`src/rtl/hls_sobel_deadlock_supervisor.sv`:
```
// rtl/hls_sobel_deadlock_supervisor.sv - arms, qualifies and reports persistent Sobel dataflow deadlocks
module hls_sobel_deadlock_supervisor #(
    parameter int NUM_MON   = 4,
    parameter int IDX_W     = 2,
    parameter int PERSIST_W = 8,
    parameter int STALL_W   = 16
) (
    input  logic                 ap_clk,
    input  logic                 ap_rst_n,
    input  logic                 enable,
    input  logic                 clear,
    input  logic [PERSIST_W-1:0] persist_cycles,
    input  logic                 ap_idle,
    input  logic [NUM_MON-1:0]   mon_block,
    output logic                 deadlock_detected,
    output logic                 deadlock_irq,
    output logic [IDX_W-1:0]     deadlock_idx,
    output logic [NUM_MON-1:0]   deadlock_snap,
    output logic [STALL_W-1:0]   stall_cycles,
    output logic [1:0]           state_dbg
);

    typedef enum logic [1:0] {
        ST_DISARMED = 2'd0,
        ST_ARMED    = 2'd1,
        ST_PENDING  = 2'd2,
        ST_DETECTED = 2'd3
    } state_t;

    state_t               state_q, state_d;
    logic [PERSIST_W-1:0] cnt_q, cnt_d;
    logic [PERSIST_W-1:0] limit_q, limit_d;
    logic [IDX_W-1:0]     cand_q, cand_d;
    logic                 detected_q, detected_d;
    logic                 irq_q, irq_d;
    logic [IDX_W-1:0]     idx_q, idx_d;
    logic [NUM_MON-1:0]   snap_q, snap_d;
    logic [STALL_W-1:0]   stall_q, stall_d;

    logic [NUM_MON-1:0]   masked_blk;
    logic                 any_blk;
    logic [IDX_W-1:0]     low_idx;
    logic [PERSIST_W-1:0] limit_new;
    logic [PERSIST_W-1:0] cnt_inc;

    // Idle masking of raw monitor flags and lowest-index priority pick
    always_comb begin
        masked_blk = mon_block & ~{NUM_MON{ap_idle}};
        any_blk    = |masked_blk;
        low_idx    = '0;
        for (int i = NUM_MON - 1; i >= 0; i--) begin
            if (masked_blk[i]) begin
                low_idx = IDX_W'(i);
            end
        end
        limit_new = (persist_cycles == '0) ? PERSIST_W'(1) : persist_cycles;
        cnt_inc   = cnt_q + PERSIST_W'(1);
    end

    // Next-state and register updates; enable beats clear beats normal transitions
    always_comb begin
        state_d    = state_q;
        cnt_d      = cnt_q;
        limit_d    = limit_q;
        cand_d     = cand_q;
        detected_d = detected_q;
        irq_d      = 1'b0;
        idx_d      = idx_q;
        snap_d     = snap_q;
        stall_d    = stall_q;

        if (!enable) begin
            state_d    = ST_DISARMED;
            cnt_d      = '0;
            limit_d    = '0;
            cand_d     = '0;
            detected_d = 1'b0;
            idx_d      = '0;
            snap_d     = '0;
            stall_d    = '0;
        end else if (clear && (state_q == ST_PENDING || state_q == ST_DETECTED)) begin
            state_d    = ST_ARMED;
            cnt_d      = '0;
            detected_d = 1'b0;
            idx_d      = '0;
            snap_d     = '0;
            stall_d    = '0;
        end else begin
            case (state_q)
                ST_DISARMED: state_d = ST_ARMED;
                ST_ARMED: begin
                    if (any_blk) begin
                        cnt_d   = PERSIST_W'(1);
                        cand_d  = low_idx;
                        limit_d = limit_new;
                        if (limit_new == PERSIST_W'(1)) begin
                            state_d    = ST_DETECTED;
                            detected_d = 1'b1;
                            irq_d      = 1'b1;
                            idx_d      = low_idx;
                            snap_d     = mon_block;
                            stall_d    = '0;
                        end else begin
                            state_d = ST_PENDING;
                        end
                    end
                end
                ST_PENDING: begin
                    if (!any_blk) begin
                        state_d = ST_ARMED;
                        cnt_d   = '0;
                    end else if (cnt_inc == limit_q) begin
                        state_d    = ST_DETECTED;
                        cnt_d      = cnt_inc;
                        detected_d = 1'b1;
                        irq_d      = 1'b1;
                        idx_d      = cand_q;
                        snap_d     = mon_block;
                        stall_d    = '0;
                    end else begin
                        cnt_d = cnt_inc;
                    end
                end
                ST_DETECTED: begin
                    if (stall_q != {STALL_W{1'b1}}) begin
                        stall_d = stall_q + STALL_W'(1);
                    end
                end
                default: state_d = ST_DISARMED;
            endcase
        end
    end

    // State and datapath registers with synchronous active-low reset
    always_ff @(posedge ap_clk) begin
        if (!ap_rst_n) begin
            state_q    <= ST_DISARMED;
            cnt_q      <= '0;
            limit_q    <= '0;
            cand_q     <= '0;
            detected_q <= 1'b0;
            irq_q      <= 1'b0;
            idx_q      <= '0;
            snap_q     <= '0;
            stall_q    <= '0;
        end else begin
            state_q    <= state_d;
            cnt_q      <= cnt_d;
            limit_q    <= limit_d;
            cand_q     <= cand_d;
            detected_q <= detected_d;
            irq_q      <= irq_d;
            idx_q      <= idx_d;
            snap_q     <= snap_d;
            stall_q    <= stall_d;
        end
    end

    assign deadlock_detected = detected_q;
    assign deadlock_irq      = irq_q;
    assign deadlock_idx      = idx_q;
    assign deadlock_snap     = snap_q;
    assign stall_cycles      = stall_q;
    assign state_dbg         = state_q;

endmodule

```
`config.mk`:
```
export PLATFORM = asap7
export DESIGN_NAME = hls_sobel_deadlock_supervisor
export DESIGN_NICKNAME = d
export VERILOG_FILES = /design/src/rtl/hls_sobel_deadlock_supervisor.sv
export SDC_FILE = /design/constraint.sdc
export NUM_CORES = 1
export LEC_CHECK = 0
export BUFFER_PORTS_ARGS = -buffer_cell BUFx2_ASAP7_75t_R
export CAP_MARGIN = 20
export CORE_MARGIN = 2
export CORE_UTILIZATION = 30
export CORNER = BC
export CTS_CLUSTER_SIZE = 28
export DETAILED_ROUTE_END_ITERATION = 8
export PLACE_DENSITY = 0.45
export SYNTH_ARGS = -nofsm -noshare
export SYNTH_HDL_FRONTEND = slang
export SYNTH_SLANG_ARGS = --single-unit
```
`constraint.sdc`:
```
# times in ps, capacitances in fF
create_clock -name ap_clk -period 290 [get_ports ap_clk]
set_input_delay 72.5 -clock ap_clk [delete_from_list [all_inputs] [get_ports ap_clk]]
set_output_delay 72.5 -clock ap_clk [all_outputs]
set_load 1 [all_outputs]
```
Word-level counts from Yosys, hierarchy flattened
Index checks and enable logic that the tools add are counted.
{"block": "op_classes", "addsub": 2, "eq_ne": 14, "mux": 40, "n_bitwise": 5, "n_reduce_logical": 17}
{"operator": "two-way mux 16 bit", "n": 5}
{"operator": "case mux 16 bit (3 select lines)", "n": 1}
{"operator": "two-way mux 8 bit", "n": 3}
{"operator": "two-way mux 2 bit", "n": 11}
{"operator": "adder 16 x 1 -> 16 bit (second input constant)", "n": 1}
{"operator": "two-way mux 4 bit", "n": 4}
{"operator": "!= test 16 bit (second input constant)", "n": 1}
{"operator": "case mux 8 bit (2 select lines)", "n": 1}
{"operator": "two-way mux 1 bit", "n": 10}
{"operator": "AND reduction 3 bit", "n": 3}
{"operator": "adder 8 x 1 -> 8 bit (second input constant)", "n": 1}
{"operator": "equality test 8 x 1 -> 1 bit (second input constant)", "n": 1}
{"operator": "equality test 8 bit", "n": 1}
{"operator": "zero test 8 bit", "n": 1}
{"operator": "case mux 4 bit (2 select lines)", "n": 1}
{"operator": "!= test 2 bit (second input constant)", "n": 3}
{"operator": "case mux 2 bit (3 select lines)", "n": 1}
{"operator": "AND reduction 6 bit", "n": 1}
{"operator": "nonzero test 3 bit", "n": 2}
{"operator": "AND reduction 5 bit", "n": 1}
{"operator": "AND 4 bit", "n": 1}
{"operator": "equality test 2 bit (second input constant)", "n": 2}
{"operator": "!= test 2 x 1 -> 1 bit (second input constant)", "n": 2}
{"operator": "!= test 4 x 2 -> 1 bit (second input constant)", "n": 1}
{"operator": "other kinds (15)", "n": 19}
{"block": "word_totals", "regBits": 44, "input_bits": 17, "out_inout_bits": 26}

Depth between registers and ports, before layout
Gate-level depths: netlist (run 1).
{"block": "depth", "word_depth": 9, "depth_mapped": 10, "ltp_nobuf": 7}

Worst setup path before layout (run 1)
No wires, ideal clock.
{"block": "synth_path", "path_type": "reg-to-reg", "startpoint": "register cnt_q[1]", "endpoint": "register stall_q[12] (netlist: stall_cycles[12])", "t_arrival_ps": 239.3, "required_time_ps": 274.6, "path_slack_ps": 35.4, "stages_incl_launch_ff": 11, "synth_period_minus_slack_ps": 254.6, "path_cell_list": "DFFHQNx1 > BUFx6f > OR5x1 > BUFx3 > OR3x2 > XNOR2x1 > OA211x2 > AO31x2 > BUFx6f > AO21x1 > NAND2x1"}
{"block": "synth_via", "elab_chain_cells": 4}
{"item": "start, declared", "line": "31", "text": "logic [PERSIST_W-1:0] cnt_q, cnt_d;"}
{"item": "start signal, assigned", "line": "148", "text": "cnt_q <= cnt_d;"}
{"item": "adder 8 x 1 -> 8 bit", "line": "57", "text": "cnt_inc = cnt_q + PERSIST_W'(1);"}
{"item": "equality test 8 bit", "line": "112", "text": "end else if (cnt_inc == limit_q) begin"}
{"item": "!= test 2 x 1 -> 1 bit (no line)"}
{"item": "AND reduction 6 bit (no line)"}
{"item": "end signal, assigned", "line": "155", "text": "stall_q <= stall_d;"}
{"item": "end, declared", "line": "38", "text": "logic [STALL_W-1:0] stall_q, stall_d;"}
Every way passes these cells.
A chain may end at the register's enable or synchronous reset.

Worst setup path in the final report (run 1)
{"block": "layout_path", "startpoint": "register cnt_q[2]", "endpoint": "register stall_q[5] (netlist: stall_cycles[5])"}
Same word-level chain as after synthesis.

==> results.ini, run 1 <==
[worst_setup_path]
crit_type = reg -> reg
rr_worst_depth = 8
worstPathRequired_ps = 324
rrSetupSlack_ps = 32
end_kind = register
worstReg2RegStart = cnt_q[2]
crit_path_start_kind = register
crit_arrival_ps = 291
reg2reg_to = stall_cycles[5]
worst-path-max-fanout = 9

[die]
rows = 40
core_um2 = 120
dieArea_um2 = 232
initial_core_util_pct = 31.4
io_pins = 43
die_w_um = 15.2
die_h_um = 15.2

[place]
place_inst = 424
gp_congestion = 0.525
dpl_cell_area_um2 = 42.8
port_buffers = 42
dp_hpwl_um = 649

[synthesis]
synthesis.area_um2 = 37.8
synth_xor_area_share_pct = 4.71
synth_fa_ha_area_share_pct = 0
synth-simple-area-share_pct = 24.9
synth_comb_area_leader = compound AO/OA/AOI/OAI gates
ys_warn_count = 1
syn_inst = 304
yosysSeqAreaShare_pct = 34.0
synth_compound_area_share_pct = 27.4
synth_nets = 321
postSynthAreaPerCell_um2 = 0.124
yosys_register_bits = 44
ys_types = 37

[routing]
wirelength_um = 865
wl_m2_um = 380
drc = 0
routed.top_layer = M5
viasPerCell = 6.56
dr_wl_m3_um = 401
drt_iter0_drc = 80
vias = 2835
ant_nets = 0
wl_per_cell_um = 2.00
m4WireLength_um = 47
dr.pass1.iters = 3

[cts]
hold_buffers = 0
cts_buffers = 5
cts_num_sinks = 44
clk_pin_slew_ps = 20
cts_resized = 0
cts_setup_buffers = 0
tritoncts = done
clock_latency_ps = 45
htreeDepth = 2
cts_root_buf = BUFx4
cts_buffer_depth = 2

[sta]
fin_hold_ws_ps = 40.8
tns_ps = 0
skew_ps = 3.70
setup_viol = 0
finalMaxSlewViolations = 0
hold_viol_final = 0
rsz0062_at_grt = false
worst_pin_slew_ps = 60.0
max_freq_mhz = 3880
fin_crit_ps = 258
slew_headroom_pct = 81.2
finalCritPeriodShare_pct = 88.9

[grt]
grt_pass1_vias = 2652
overflow = 0
grt_pass1_wl_um = 1350
grt_max_degree = 18
grt.total_usage_pct = 4.56

[pwr]
pwr-share-comb_pct = 8.9
leakagePower_nw = 28.7
clkPwrFrac_pct = 36.0
finalPower_w = 0.000420
p_switching_w = 0.000103
peakVddDrop_mv = 3.84
p_int_w = 0.000317
pwr_density_cell_nw_per_um2 = 9610
seqPwrFrac_pct = 55.1
swShare_pct = 24.6

[hold_path]
min_path_type = reg -> reg
hp-start = deadlock_idx[1]
whs_path_depth = 1
holdPathEnd = deadlock_idx[1]

[finish]
fin_nets = 368
drive_gt1_share_pct = 37.8
fill_cells = 615
syn2layout_area_growth_pct = 15.8
final_cell_mix = INVx1, DFFHQNx1, BUFx2
final_common_cell = INVx1
final_area_um2 = 43.7
insertedDiodeCount = 0
layout.cells.non_filler = 432

[run_status]
status = complete, no violations

[job]
drv_cap = 0

## area by class of cell
| cell class | count | area (um^2) | area share, % |
|---|---|---|---|
| multi-input cells | 200 | 21.5 | 49.3 |
| flip-flops and latches | 44 | 12.8 | 29.4 |
| repair buffers | 53 | 4.02 | 9.21 |
| well taps | 80 | 2.33 | 5.34 |
| inverters | 47 | 2.08 | 4.77 |
| clock buffers | 7 | 0.816 | 1.87 |
| clock inverters | 1 | 0.0729 | 0.167 |
## layer usage
layer,global-route usage (%),up-vias
M6,0,0
M1,-,1156
M7,0,-
M5,1.83,0
M4,1.49,29
M2,10.5,1549
M3,8.49,101
## per-stage QoR
stage / setup slack (ps) / utilization, %
floorplan: 35.4 / -
global placement: 12.8 / 35.6
detailed placement: 10.4 / 35.6
CTS: 32.2 / 36.4
global route: 23.7 / 36.4
finish: 32.3 / 36.4
## cells in the mapped netlist
master,instances,area share [%]
AND3x1,12,2.8
OR4x2,2,0.62
OR3x2,1,0.27
NOR2x1,6,1.4
BUFx2,7,1.4
OR5x1,2,0.62
OAI21x1,7,2.2
AND4x1,3,0.81
AOI221x1,1,0.54
BUFx3,2,0.46
INVx1,45,5.2
OA211x2,26,8.0
INVx2,2,0.31
AND2x2,6,1.4
NOR3x1,1,0.42
NAND3x1,1,0.42
XNOR2x2,10,4.2
AO221x1,2,0.77
AO32x1,1,0.31
AO21x1,25,5.8
XNOR2x1,1,0.46
AND2x6,1,0.46
AOI21x1,13,4.0
OR2x2,6,1.4
AND5x1,1,0.31
BUFx8,1,0.46
OR3x4,3,1.0
AND4x2,2,0.62
NAND2x1,20,4.6
AO31x2,2,1.2
BUFx6f,3,1.2
OA21x2,10,2.7
OR3x1,19,4.4
DFFHQNx1,44,34
AOI211x1,4,1.9
OR4x1,11,3.0
AND2x4,1,0.39
## kinds of logic after synthesis
family / count (synthesis)
flip-flops: 44
XOR/XNOR: 11
buffers and inverters: 60
AND/OR/NAND/NOR: 98
AO/OA/AOI/OAI: 91
## worst max path at each step
stage,start,end
floorplan,cnt_q[1],stall_cycles[12]
global placement,mon_block[2],stall_cycles[4]
detailed placement,mon_block[2],stall_cycles[4]
CTS,cnt_q[2],stall_cycles[5]
global route,cnt_q[2],stall_cycles[5]
finish,cnt_q[2],stall_cycles[5]
## sequential cells by signal (all words and copies together) (netlist names)
name               cells
state_dbg              2
deadlock_detected      1
cand_q                 2
stall_cycles          16
cnt_q                  8
deadlock_idx           2
deadlock_irq           1
limit_q                8
deadlock_snap          4
## power by group through the flow
stage	Clock [W]	Sequential (W)	Combinational (W)
final	0.000151	0.000232	0.0000374
after global routing	0.000163	0.000232	0.0000392
after CTS	0.000156	0.000232	0.0000376
after detailed placement	0	0.000241	0.0000375
after global placement	0	0.000241	0.0000375
after floorplan	0	0.000240	0.0000288
## worst max-delay path: stages, from the launching register on
cell      delay, ps
DFFHQNx1         53
OR5x1            37
OR3x2            31
XNOR2x1          16
OA211x2          31
AO31x2           24
BUFx3            23
AO21x1           19
AOI21x1           9
(Power assumes the default switching activity.)
==> run 2: changes to the inputs <==
--- a/config.mk
+++ b/config.mk
@@ -12,6 +12,7 @@
 export CORNER = BC
 export CTS_CLUSTER_SIZE = 28
 export DETAILED_ROUTE_END_ITERATION = 8
+export MAX_ROUTING_LAYER = M5
 export PLACE_DENSITY = 0.45
 export SYNTH_ARGS = -nofsm -noshare
 export SYNTH_HDL_FRONTEND = slang
==> results.ini, run 2 (same netlist as run 1, synthesis figures left out) <==
[worst_setup_path]
crit_path_start_kind = register  ; unchanged
critPathTopFamily = compound AO/OA/AOI/OAI gates  ; unchanged
crit_buf_inv = 1  ; unchanged
slowest_delay_ps = 53  ; about the same
worstPathRequired_ps = 322  ; was 324 ps
crit_arrival_ps = 292  ; was 291 ps
rr_worst_depth = 8  ; unchanged
worst-path-max-fanout = 9  ; unchanged
crit_type = reg -> reg  ; unchanged
rrSetupSlack_ps = 31  ; was 32 ps
crit_path_cell_trace = OR5x1, OR3x2, XNOR2x1, OA211x2, AO31x2, BUFx3, AO21x1, AOI21x1  ; unchanged
slowest_stage = DFFHQNx1  ; unchanged
reg2reg_to = stall_cycles[5]  ; unchanged
end_kind = register  ; unchanged
worstReg2RegStart = cnt_q[2]  ; unchanged

[cts]
cts_num_sinks = 44  ; unchanged
clk_pin_slew_ps = 18  ; was 20 ps
hold_buffers = 0  ; unchanged
cts_buffers = 5  ; unchanged
cts_buffer_depth = 2  ; unchanged
cts_resized = 0  ; unchanged
cts_setup_buffers = 0  ; unchanged
tritoncts = done  ; unchanged
cts_root_buf = BUFx4  ; unchanged
htreeDepth = 2  ; unchanged
clock_latency_ps = 44  ; was 45 ps

[sta]
setup_viol = 0  ; unchanged
tns_ps = 0  ; unchanged
fin_crit_ps = 259  ; was 258 ps
setup_slack_ps = 30.9  ; was 32.3 ps
skew_ps = 3.40  ; was 3.70 ps
slew_headroom_pct = 80.4  ; was 81.2%
finalMaxSlewViolations = 0  ; unchanged
max_freq_mhz = 3860  ; was 3880 MHz
hold_viol_final = 0  ; unchanged
worst_pin_slew_ps = 62.7  ; was 60.0 ps
finalCritPeriodShare_pct = 89.3  ; was 88.9%
rsz0062_at_grt = false  ; unchanged

[die]
rows = 40  ; unchanged
die_h_um = 15.2  ; unchanged
core_um2 = 120  ; unchanged
initial_core_util_pct = 31.4  ; unchanged
dieArea_um2 = 232  ; unchanged
die_w_um = 15.2  ; unchanged
io_pins = 43  ; unchanged

[finish]
final_common_cell = INVx1  ; unchanged
final_cell_mix = INVx1, DFFHQNx1, BUFx2  ; unchanged
fin_nets = 368  ; unchanged
syn2layout_area_growth_pct = 14.7  ; was 15.8%
insertedDiodeCount = 0  ; unchanged
largest_reg_flops = 16  ; unchanged
drive_gt1_share_pct = 37.2  ; was 37.8%

[routing]
drt_iter0_drc = 40  ; was 80
drc = 0  ; unchanged
wl_per_cell_um = 1.99  ; was 2.00 um
vias = 2792  ; was 2835
ant_nets = 0  ; unchanged
dr.pass1.iters = 3  ; unchanged
viasPerCell = 6.51  ; was 6.56
wirelength_um = 852  ; was 865 um

[hold_path]
min_path_type = reg -> reg  ; unchanged
holdPathEnd = deadlock_idx[1]  ; unchanged
hp-start = deadlock_idx[1]  ; unchanged
whs_path_depth = 1  ; unchanged

[run_status]
status = complete, no violations  ; unchanged

[pwr]
finalPower_w = 0.000381  ; was 0.000420 W
p_int_w = 0.000288  ; was 0.000317 W
pwr-share-comb_pct = 9.8  ; was 8.9%
p_switching_w = 0.0000931  ; was 0.000103 W
seqPwrFrac_pct = 60.9  ; was 55.1%
swShare_pct = 24.4  ; was 24.6%
clkPwrFrac_pct = 29.4  ; was 36.0%
leakagePower_nw = 28.4  ; was 28.7 nW
peakVddDrop_mv = 4.10  ; was 3.84 mV
pwr_density_cell_nw_per_um2 = 8800  ; was 9610 nW/um^2

[grt]
grt_max_degree = 18  ; unchanged
overflow = 0  ; unchanged
grt_pass1_wl_um = 1330  ; was 1350 um
grt.total_usage_pct = 5.88  ; was 4.56%
grt_pass1_vias = 2652  ; unchanged

[place]
gp_congestion = 0.569  ; was 0.525
dp_hpwl_um = 642  ; was 649 um
port_buffers = 42  ; unchanged
place_ws_ps = 11.4  ; was 10.4 ps

[job]
drv_cap = 0  ; unchanged

## run 2: cell count changes in the layout (fill, tap and decap cells not counted), sizes merged
cell	previous run	this run
INV	48	47
BUF	60	58
## run 2: worst max path at each step
stage,start,end,cells after the start
2_1_floorplan,cnt_q[1],stall_cycles[12],10
5_1_grt,cnt_q[2],stall_cycles[5],8
3_5_place_dp,mon_block[0],stall_cycles[4],8
4_1_cts,cnt_q[2],stall_cycles[5],8
3_3_place_gp,mon_block[2],stall_cycles[4],8
6_report,cnt_q[2],stall_cycles[5],8
## run 2: metal layers
layer / track usage, % / up-vias / routed length, um
M7: - / - / 0
M3: 8.24 / 95 / 389
M5: 2.01 / 0 / 41
M6: - / 0 / 0
M2: 10.4 / 1515 / 376
M4: 1.47 / 29 / 44
M1: - / 1153 / -
## run 2: through the flow
| step | cell area (um^2) | util [%] | hold slack [ps] | instances |
|---|---|---|---|---|
| 5_1_grt | 43.3 | 36.1 | 43.0 | 429 |
| 6_report | 43.3 | 36.1 | 40.7 | 429 |
| 3_3_place_gp | 42.8 | 35.6 | 40.3 | 424 |
| 4_1_cts | 43.3 | 36.1 | 40.9 | 429 |
| 3_5_place_dp | 42.8 | 35.6 | 40.5 | 424 |
| 2_1_floorplan | 37.8 | - | 39.0 | 304 |
## run 2: layout make-up
| cell class | instances | area, um^2 |
|---|---|---|
| timing repair buffer | 53 | 4.02 |
| multi-input combinational | 200 | 21.5 |
| fill | 618 | 76.8 |
| inverter | 47 | 2.08 |
| tap | 80 | 2.33 |
| sequential | 44 | 12.8 |
| clock buffer | 5 | 0.510 |
## run 2: power by group through the flow
stage               Combinational [W]  Clock, W  Sequential, W
floorplan                   0.0000288         0       0.000240
global placement            0.0000375         0       0.000241
detailed placement          0.0000375         0       0.000241
CTS                         0.0000377  0.000118       0.000232
global route                0.0000393  0.000124       0.000232
finish                      0.0000373  0.000112       0.000232
==> run 3: changes to the inputs <==
--- a/config.mk
+++ b/config.mk
@@ -7,6 +7,7 @@
 export LEC_CHECK = 0
 export BUFFER_PORTS_ARGS = -buffer_cell BUFx2_ASAP7_75t_R
 export CAP_MARGIN = 20
+export CORE_ASPECT_RATIO = 0.5
 export CORE_MARGIN = 2
 export CORE_UTILIZATION = 30
 export CORNER = BC
==> results.ini, run 3 (same netlist as run 1, synthesis figures left out) <==
[run_status]
status = complete, no violations  ; unchanged

[grt]
grt_pass1_vias = 2738  ; was 2652
overflow = 0  ; unchanged
grt.total_usage_pct = 5.76  ; was 5.88%
grt_max_degree = 20  ; was 18
grt_pass1_wl_um = 1360  ; was 1330 um

[worst_setup_path]
critPathTopFamily = compound AO/OA/AOI/OAI gates  ; unchanged
slowest_delay_ps = 49  ; was 53 ps
cp_common_cell = OA211x2
crit_path_start_kind = register  ; unchanged
worst-path-max-fanout = 15  ; was 9
end_kind = register  ; unchanged
crit_type = reg -> reg  ; unchanged
slowest_stage = DFFHQNx1  ; unchanged
worstPathRequired_ps = 326  ; was 322 ps
crit_buf_inv = 1  ; unchanged
crit_path_cell_trace = BUFx3, OR3x4, XNOR2x2, OA211x2, OA21x2, AO31x2, AND5x1, OA211x2  ; was OR5x1, OR3x2, XNOR2x1, OA211x2, AO31x2, BUFx3, AO21x1, AOI21x1
crit_arrival_ps = 301  ; was 292 ps

[cts]
cts_num_sinks = 44  ; unchanged
cts_buffers = 5  ; unchanged
htreeDepth = 2  ; unchanged
cts_resized = 0  ; unchanged
tritoncts = done  ; unchanged
clock_latency_ps = 44  ; about the same
cts_root_buf = BUFx4  ; unchanged
cts_buffer_depth = 2  ; unchanged
hold_buffers = 0  ; unchanged
clk_pin_slew_ps = 20  ; was 18 ps
cts_setup_buffers = 0  ; unchanged

[place]
dp_hpwl_um = 660  ; was 642 um
gp_congestion = 0.578  ; was 0.569
place_inst = 398  ; was 424
port_buffers = 42  ; unchanged

[routing]
drt_iter0_drc = 90  ; was 40
wl_m2_um = 355  ; was 376 um
dr.pass1.iters = 3  ; unchanged
wirelength_um = 849  ; was 852 um
m4WireLength_um = 62  ; was 44 um
viasPerCell = 7.01  ; was 6.51
wl_per_cell_um = 2.09  ; was 1.99 um
ant_nets = 0  ; unchanged
vias = 2846  ; was 2792
drc = 0  ; unchanged
dr_wl_m3_um = 399  ; was 389 um

[finish]
insertedDiodeCount = 0  ; unchanged
fin_util_pct = 35.9  ; was 36.1%
final_common_cell = INVx1  ; unchanged
drive_gt1_share_pct = 37.4  ; was 37.2%
final_cell_mix = INVx1, DFFHQNx1, BUFx2  ; unchanged
layout.cells.non_filler = 406  ; was 429
largest_reg_flops = 16  ; unchanged
syn2layout_area_growth_pct = 13.4  ; was 14.7%
fin_nets = 366  ; was 368

[die]
die_h_um = 11.9  ; was 15.2 um
initial_core_util_pct = 31.7  ; was 31.4%
dieArea_um2 = 237  ; was 232 um^2
die_w_um = 19.9  ; was 15.2 um
core_um2 = 119  ; was 120 um^2
io_pins = 43  ; unchanged
rows = 28  ; was 40

[sta]
skew_ps = 3.11  ; was 3.40 ps
worst_pin_slew_ps = 59.2  ; was 62.7 ps
finalCritPeriodShare_pct = 91.4  ; was 89.3%
fin_crit_ps = 265  ; was 259 ps
slew_headroom_pct = 81.5  ; was 80.4%
finalMaxSlewViolations = 0  ; unchanged
rsz0062_at_grt = false  ; unchanged
setup_viol = 0  ; unchanged
max_freq_mhz = 3770  ; was 3860 MHz
hold_viol_final = 0  ; unchanged
tns_ps = 0  ; unchanged

[pwr]
leakagePower_nw = 28.4  ; about the same
peakVddDrop_mv = 2.05  ; was 4.10 mV
pwr_density_cell_nw_per_um2 = 9810  ; was 8800 nW/um^2

[hold_path]
min_path_type = reg -> reg  ; unchanged

[job]
drv_cap = 0  ; unchanged

-- run 3: changes by cell type in the layout (fill, tap and decap cells not counted), sizes merged --
cell / change
INV: +1
-- run 3: path summary, 6_finish.rpt --
check,depth (start not counted),to,from,slack (ps)
worst max-delay path,8,stall_cycles[15],cnt_q[1],25
worst min-delay path,1,deadlock_idx[1],deadlock_idx[1],41
worst max register to register,8,stall_cycles[15],cnt_q[1],25
worst min register to register,1,deadlock_idx[1],deadlock_idx[1],41
-- run 3: final cells by class --
type	instances	area (um^2)
clock inverters	1	0.0729
repair buffers	51	3.85
clock buffers	7	0.816
flip-flops and latches	44	12.8
multi-input cells	200	21.5
fillers	600	76.4
inverters	47	2.08
well taps	56	1.63
-- run 3: stage by stage --
stage	worst slack [ps]	instance area (um^2)	hold slack (ps)	total power (W)
2_1_floorplan	35.4	37.8	39.0	0.000269
3_3_place_gp	17.1	41.9	40.6	0.000278
3_5_place_dp	14.4	41.9	40.6	0.000278
4_1_cts	25.0	42.8	41.4	0.000422
5_1_grt	20.4	42.8	44.2	0.000431
6_report	24.8	42.8	41.0	0.000420
-- run 3: per-layer routing --
metal	up-vias	global-route usage (%)	part of all wire [%]
M7	-	-	0
M6	0	-	0
M5	0	1.15	3.8
M4	35	1.73	7.3
M3	127	8.74	47
M2	1532	9.85	42
M1	1152	-	-
-- run 3: report_power, final --
part	internal, W	leakage (nW)	switching [W]
Clock	0.0000710	0.701	0.0000802
Combinational	0.0000165	20.4	0.0000207
Sequential	0.000229	7.25	0.00000230
Total	0.000317	28.4	0.000103
